### src/rtl/sw_conditioner.sv
// Switch conditioning for the vending machine FSM: 2-flop sync, per-channel debounce,
// rising-edge detect and a priority issuer that emits at most one one-hot pulse per clock.
module sw_conditioner #(
  parameter int NUM_SW          = 4,
  parameter int DEBOUNCE_CYCLES = 100000,
  parameter int CNT_W           = 17
) (
  input  logic              clk,
  input  logic              reset,
  input  logic [NUM_SW-1:0] sw_raw,
  output logic [NUM_SW-1:0] sw_level,
  output logic [NUM_SW-1:0] sw_pulse,
  output logic              overrun
);

  localparam logic [CNT_W-1:0] CNT_MAX = CNT_W'(DEBOUNCE_CYCLES - 1);
  localparam logic [CNT_W-1:0] CNT_ONE = CNT_W'(1);

  logic [NUM_SW-1:0] sync1_q;
  logic [NUM_SW-1:0] sync2_q;
  logic [NUM_SW-1:0] level_q;
  logic [NUM_SW-1:0] level_d;
  logic [NUM_SW-1:0] level_dly_q;
  logic [NUM_SW-1:0] pending_q;
  logic [NUM_SW-1:0] pending_d;
  logic [NUM_SW-1:0] pulse_q;
  logic              overrun_q;
  logic              overrun_d;
  logic [CNT_W-1:0]  cnt_q [NUM_SW];
  logic [CNT_W-1:0]  cnt_d [NUM_SW];
  logic [NUM_SW-1:0] rise_s;
  logic [NUM_SW-1:0] grant_s;
  logic              found_s;

  // Debounce: the level only flips after DEBOUNCE_CYCLES consecutive disagreeing samples.
  always_comb begin
    level_d = level_q;
    for (int i = 0; i < NUM_SW; i++) begin
      cnt_d[i] = '0;
      if (sync2_q[i] == level_q[i]) begin
        cnt_d[i] = '0;
      end else if (cnt_q[i] == CNT_MAX) begin
        level_d[i] = ~level_q[i];
        cnt_d[i]   = '0;
      end else begin
        cnt_d[i] = cnt_q[i] + CNT_ONE;
      end
    end
  end

  // Issue: highest pending index wins; a bit issued this cycle may be re-armed by a new rise.
  always_comb begin
    rise_s  = level_q & ~level_dly_q;
    grant_s = '0;
    found_s = 1'b0;
    for (int i = NUM_SW - 1; i >= 0; i--) begin
      if (pending_q[i] && !found_s) begin
        grant_s[i] = 1'b1;
        found_s    = 1'b1;
      end else begin
        grant_s[i] = 1'b0;
      end
    end
    pending_d = (pending_q & ~grant_s) | rise_s;
    overrun_d = overrun_q | (|(rise_s & pending_q & ~grant_s));
  end

  // State registers.
  always_ff @(posedge clk or posedge reset) begin
    if (reset) begin
      sync1_q     <= '0;
      sync2_q     <= '0;
      level_q     <= '0;
      level_dly_q <= '0;
      pending_q   <= '0;
      pulse_q     <= '0;
      overrun_q   <= 1'b0;
      for (int i = 0; i < NUM_SW; i++) begin
        cnt_q[i] <= '0;
      end
    end else begin
      sync1_q     <= sw_raw;
      sync2_q     <= sync1_q;
      level_q     <= level_d;
      level_dly_q <= level_q;
      pending_q   <= pending_d;
      pulse_q     <= grant_s;
      overrun_q   <= overrun_d;
      for (int i = 0; i < NUM_SW; i++) begin
        cnt_q[i] <= cnt_d[i];
      end
    end
  end

  assign sw_level = level_q;
  assign sw_pulse = pulse_q;
  assign overrun  = overrun_q;

endmodule
### config.mk
export PLATFORM = ihp-sg13g2
export DESIGN_NAME = sw_conditioner
export DESIGN_NICKNAME = d
export VERILOG_FILES = /design/src/rtl/sw_conditioner.sv
export SDC_FILE = /design/constraint.sdc
export NUM_CORES = 1
export LEC_CHECK = 0
export ABC_AREA = 0
export CELL_PAD_IN_SITES_DETAIL_PLACEMENT = 1
export CELL_PAD_IN_SITES_GLOBAL_PLACEMENT = 1
export CORE_MARGIN = 20
export CORE_UTILIZATION = 52
export CTS_BUF_LIST = sg13g2_buf_4 sg13g2_buf_8
export DETAILED_ROUTE_END_ITERATION = 10
export DONT_BUFFER_PORTS = 1
export GPL_ROUTABILITY_DRIVEN = 1
export GPL_TIMING_DRIVEN = 0
export PLACE_DENSITY_LB_ADDON = 0.1
export SYNTH_ARGS = -nofsm -noshare
export SYNTH_HDL_FRONTEND = slang
export SYNTH_SLANG_ARGS = --single-unit
export TNS_END_PERCENT = 20
### constraint.sdc
create_clock -name clk -period 6.2 [get_ports clk]
set_input_delay 1.55 -clock clk [delete_from_list [all_inputs] [get_ports clk]]
set_output_delay 1.55 -clock clk [all_outputs]
set_load 0.05 [all_outputs]
==> Word level (Yosys, flattened, before mapping) <==
Cells that the tools add are included.
{ "word_totals": {"register_bits": 93} }
{ "op_classes": {"add_sub_neg": 4, "eq_ne": 8, "mux": 14, "bitwise": 16, "n_reduce_logical": 11} }
{ "ops": {"columns": ["cell", "n"], "rows": [
  ["2-to-1 mux 17 bit", 8],
  ["adder 17 x 1 -> 17 bit (second input constant)", 4],
  ["== test 17 bit (second input constant)", 4],
  ["bitwise AND 4 bit", 4],
  ["NOT 1 bit", 8],
  ["NOT 4 bit", 2],
  ["AND reduction 2 bit", 4],
  ["2-to-1 mux 1 bit", 6],
  ["== test 1 bit", 4],
  ["bitwise OR 4 bit", 1],
  ["OR reduction 4 bit", 1],
  ["logical AND 1 bit", 3],
  ["logical NOT 1 bit", 3],
  ["bitwise OR 1 bit", 1]
]} }

==> Longest topological paths before layout <==
Gate-level depths: netlist of run 1.
{ "depth": {"depth_word": 14, "depth_mapped": 5, "mapped_depth_nobuf": 4} }

==> Least setup slack after synthesis of run 1 <==
Ideal clock, no wire load.
{ "synth_path": {"kind": "flip-flop to output port", "start": "register level_q[1] (netlist: sw_level[1])", "end": "output sw_level[1]", "arrival_time_ns": 0.339, "required_ns": 4.650, "setup_slack_ns": 4.311, "path_stages_with_launch": 1, "path_cell_list": "dfrbpq_1"} }
{ "synth_rtl": {"columns": ["item", "line_no", "rtl"], "rows": [
  ["start, declared", "21", "logic [NUM_SW-1:0] level_q;"],
  ["start signal, assigned", "84", "level_q <= level_d;"],
  ["end, declared", "11", "output logic [NUM_SW-1:0] sw_level,"]
]} }
No word-level cell between the ends.

==> Final worst setup path of run 1 <==
{ "layout_path": {"start": "register level_q[2] (netlist: sw_level[2])", "end": "output sw_level[2]"} }
No word-level cell between the ends.

==> run metrics, run 1 <==
CP Max Fanout=5; diode count=0; HP Start=sync1_q[0]; Reg2Reg Depth=6; minimum hold slack=0.194 ns; I/O pins=15; Syn Nets=about 400; core area=14200 um2; Vias=between 2000 and 3000; die extent in y=162 um; synthesized instance count=403; Critical Path Stages=0; max cap viols=0; Required @ worst endpoint=4.65 ns; Worst Hold Path EP=sync2_q[0]; die footprint=about 26000 um2; P per Cell Area=143 nW/um2; status=complete, but fails checks; final core utilization=between 50% and 60%; worst r2r src=cnt_q[34]; initial antenna violation count=0; sequential area share after synthesis=59.1%; CTS H-tree lvls=4; Post-CTS Resized=0; RSZ-0062 raised after global routing=false; yosys warns=1; count of final hold-check violations=0; GPL Wtd Cong=0.488; crit path from=sw_level[2]; Die Width=162 um; grt total ovfl=0; failing checks=fanout limit; fin nets=452; synthesized area per cell=between 15 and 20 um2; post-CTS setup buffers=0; TritonCTS buffer count=17; Worst IR Drop VDD=1.95 mV; Final Cell Area=8290 um2; vias in the first global route=3165; Syn-to-layout area delta=7.56%; Pins Over Slew Limit=0; final WL=11.5 mm; Hold WC Path Type=reg -> reg; setup slack, reg-to-reg=between 4 and 5 ns; WL/cell=25.8 um; Min-Delay Path Depth=0; Setup TNS Final=0 ns; Yosys cell types=25; vias per inst=6.64; Initial Util=54.2%; skew final=roughly 0.0036 ns; Skew-Pair Late Insertion Delay=0.34 ns; Tap Count=0; Synth Cell Area=7710 um2; fillers=881; P_leak=369 nW; first-pass GRT wire length=between 15 and 20 mm; root buffer cell=buf_4; remaining antenna violation count=0; cell taking the most area after synthesis=dfrbpq_1; final setup fails=0; PortBufs=0; share of cells above drive strength 1=5.15%; row count=31; maximum clock rate=~440 MHz; Final HPWL DP=8.36 mm; Yosys reg bits=93; capturing point of the worst reg2reg path=cnt_q[46]; CTS tree=built; DRC=0; Final period util=approximately 37%; Worst-path clk slew=0.03 ns; dominant cells by area after synthesis=dfrbpq_1, nor2_1, xor2_1, xnor2_1, nand4_1; top-area cell type share of the netlist area=59.1%; DR pass1 iterations=4; CTS max path bufs=2; max-fanout violation count=1; largest net degree at the start of global routing=17; CTS Sinks=between 90 and 100; crit path capture type=primary output; Slew @ Worst Pin=0.338 ns; overall global routing resource usage=6.29%; Worst slew margin=86.5%; Startpoint Class=flip-flop; Initial DRC Count=151; minimum clock period=2.27 ns; Hold Buf Count CTS=0; most common flop cell mapped by yosys=dfrbpq_1; Worst Path Arrival=0.72 ns; placed inst area=7880 um2; critical path type=reg -> out
-- synthesized netlist by cell type, types with 5 or more instances --
master / count
nor3_1: 7
nand4_1: 28
dfrbpq_1: 93
nor2_1: 75
or3_1: 5
xor2_1: 33
and2_1: 10
nand2_1: 21
a21oi_1: 7
nor4_1: 14
o21ai_1: 14
buf_1: 5
xnor2_1: 27
and4_1: 12
nand3_1: 18
inv_1: 11
-- cells by family after synthesis --
kind of cell / synth area share, %
AND/OR/NAND/NOR: 23.8
XOR/XNOR: 11.3
AO/OA/AOI/OAI: 2.64
flip-flops: 59.1
buffers and inverters: 2.21
multiplexers: 0.942
-- cells in the final DEF, fill, tap and decap left out, types with 7 or more instances in the layout --
cell type  instances
and2_1            10
nand3_1           18
xor2_1            33
dfrbpq_1          93
nor2_1            75
and4_1            12
nor3_1             7
nor4_1            14
nand4_1           28
nand2_1           21
buf_1             29
buf_8             17
inv_1             14
o21ai_1           14
xnor2_1           27
a21oi_1            7
-- metal layers --
metal   share of wire, %  up-vias  GRT usage, %  wire [um]
Metal1                 -     1553             -          -
Metal2                55     1393          15.9       6330
Metal3                44       22          9.97       5100
Metal4              0.76        0             0         87
Metal5                 0        -             0          0
-- worst register-to-register path, delay by kind of cell, from the launching register on --
family                 cells  stage delay, ns
AO/OA/AOI/OAI              1            0.08
flip-flops                 1            0.24
buffers and inverters      2            0.26
AND/OR/NAND/NOR            3            0.62
-- where the power goes --
| part | switching (mW) | internal (mW) | total, mW |
|---|---|---|---|
| Combinational | 0.0153 | 0.00627 | 0.0216 |
| Clock | 0.145 | 0.196 | 0.342 |
| Sequential | 0.00542 | 0.818 | 0.824 |
| Total | 0.166 | 1.02 | 1.19 |
-- registers in the layout (all words and copies together) (netlist names) --
| name | cells |
|---|---|
| sync1_q | 4 |
| pending_q | 4 |
| overrun | 1 |
| level_dly_q | 4 |
| sw_pulse | 4 |
| sync2_q | 4 |
| cnt_q | 68 |
| sw_level | 4 |
-- how the worst max path moves through the flow --
stage                       end  slack [ns]
floorplan              cnt_q[0]        2.84
finish              sw_level[2]        3.93
CTS                 sw_level[0]        3.90
global route        sw_level[1]        3.87
global placement      cnt_q[49]        2.30
detailed placement  sw_level[1]        3.57
-- layout make-up --
| cell class | count | area [um2] | share of cell area [%] |
|---|---|---|---|
| sequential | 93 | 4560 | 55.0 |
| multi-input combinational | 288 | 2980 | 36.0 |
| timing repair buffer | 24 | 174 | 2.10 |
| clock inverter | 3 | 16.3 | 0.197 |
| buffer | 11 | 111 | 1.34 |
| inverter | 11 | 59.9 | 0.722 |
| clock buffer | 17 | 392 | 4.73 |
-- stage by stage --
stage / std cells / power, mW / worst slack, ns
floorplan: 403 / 0.847 / 2.84
global placement: 403 / 0.854 / 2.30
detailed placement: 427 / 0.855 / 3.57
CTS: 447 / 1.20 / 3.90
global route: 447 / 1.22 / 3.87
finish: 447 / 1.19 / 3.93
No activity file was read; power rests on OpenSTA's default activity.
==> inputs of run 2 (changes only) <==
==> constraint.sdc (replaced) <==
create_clock -name clk -period 2.3 [get_ports clk]
set_input_delay 0.575 -clock clk [delete_from_list [all_inputs] [get_ports clk]]
set_output_delay 0.575 -clock clk [all_outputs]
set_load 0.05 [all_outputs]
==> run 2 against run 1 <==
Net effect: the flow still finishes with violations (fanout limit); critical path depth is the same; register-to-register slack lost 3.9 ns; die area is the same; critical endpoint is now sw_level[1]; global-route usage shrank 0.12 points; via count shrank 1.5%; clock-buffer cell count is the same; highest routed layer unchanged; wire length shrank 1.3%; design area grew 0.20%; combinational power grew to 2.7 times the previous value; utilization grew 0.11 points; sequential share of layout area shrank 0.11 points.
==> run metrics, run 2 (synthesized netlist as in run 1, its figures left out) <==
max cap viols=0; Worst-path clk slew=roughly 0.03 ns; GPL Wtd Cong=approximately 0.48; CTS Sinks=slightly above 90; CTS H-tree lvls=4; DR pass1 iterations=4; final core utilization=58.4%; highest-count cells in the layout ignoring fill and taps=dfrbpq_1, nor2_1, xor2_1; Post-CTS Resized=0; Worst IR Drop VDD=5.29 mV; worst r2r src=cnt_q[35]; Critical Path Stages=0; minimum hold slack=0.195 ns; Vias=~2900; initial antenna violation count=0; die footprint=26200 um2; maximum clock rate=779 MHz; WL/cell=roughly 25 um; Biggest register=cnt_q; diode count=0; CP Max Fanout=6; Pins Over Slew Limit=0; Initial DRC Count=approximately 120; vias in the first global route=3156; Metal3 Wirelength=4.95 mm; Required @ worst endpoint=1.73 ns; overall global routing resource usage=under 10%; most common cell after layout, fill and taps aside=dfrbpq_1; P per Cell Area=383 nW/um2; DR WL Metal4=144 um; row count=31; HP Start=sync1_q[3]; CTS max path bufs=2; first-pass GRT wire length=19.0 mm; pre-CTS setup slack=0.905 ns; Syn-to-layout area delta=7.77%; RSZ-0062 raised after global routing=false; Setup TNS Final=0 ns; Worst slew margin=86.5%; Tap Count=0; P_leak=367 nW; Die Width=roughly 160 um; capturing point of the worst reg2reg path=cnt_q[49]; Final HPWL DP=about 8.4 mm; Startpoint Class=flip-flop; max-fanout violation count=1; DRC=0; Hold Buf Count CTS=0; Final period util=between 50% and 60%; final WL=11.4 mm; Skew-Pair Late Insertion Delay=0.33 ns; placed inst area=7900 um2; setup ws final=just over 1 ns; post-CTS setup buffers=0; Min-Delay Path Depth=0; critical path type=reg -> out; I/O pins=15; vias per inst=6.51; Reg2Reg Depth=6; share of cells above drive strength 1=about 5.3%; fin nets=454; crit path capture type=primary output; CTS tree=built; Worst Hold Path EP=sync2_q[3]; TritonCTS buffer count=17; skew final=0.00374 ns; Initial Util=between 50% and 60%; failing checks=fanout limit; largest net degree at the start of global routing=17; final setup fails=0; core area=between 10000 and 15000 um2; Finished Layout Cells=449; Slew @ Worst Pin=0.337 ns; placed cells=around 430; fillers=approximately 860; Tot Pwr=3.19 mW; status=complete, but fails checks; minimum clock period=1.28 ns; die extent in y=162 um; root buffer cell=buf_4; grt total ovfl=0; Worst Path Arrival=0.71 ns; setup slack, reg-to-reg=1.02 ns; remaining antenna violation count=0; count of final hold-check violations=0; PortBufs=0; Largest register FFs=68; wire length on Metal2=between 6 and 7 mm; Hold WC Path Type=reg -> reg; Final Cell Area=8310 um2
[run 2: cell count changes in the layout (fill, tap and decap cells not counted)]
cell   delta
buf_1     +2
inv_1     -1
inv_2     +1
[run 2: area by class of cell]
cell class / count / area, um2 / area share (%)
flip-flops and latches: 93 / 4560 / 54.8
multi-input cells: 288 / 2980 / 35.9
clock buffers: 17 / 392 / 4.72
repair buffers: 26 / 189 / 2.27
plain buffers: 11 / 111 / 1.33
inverters: 11 / 61.7 / 0.743
clock inverters: 3 / 16.3 / 0.197
[run 2: power breakdown]
part | switching (mW) | internal [mW] | total, mW
Clock | 0.378 | 0.528 | 0.906
Sequential | 0.0144 | 2.21 | 2.22
Combinational | 0.0413 | 0.0175 | 0.0588
[run 2: routing by layer]
layer / GRT usage (%) / vias to the layer above / share of wire [%]
Metal1: - / 1549 / -
Metal2: 15.9 / 1348 / 55
Metal3: 9.51 / 27 / 44
Metal4: 0 / 0 / 1.3
Metal5: 0 / - / 0
[run 2: worst max-delay path by stage]
stage / from / endpoint / slack, ns
finish: sw_level[1] / sw_level[1] / 1.02
CTS: cnt_q[34] / cnt_q[49] / 0.99
global placement: reset / cnt_q[48] / 0.41
detailed placement: reset / cnt_q[35] / 0.90
global route: cnt_q[34] / cnt_q[49] / 0.88
floorplan: reset / cnt_q[0] / 0.71
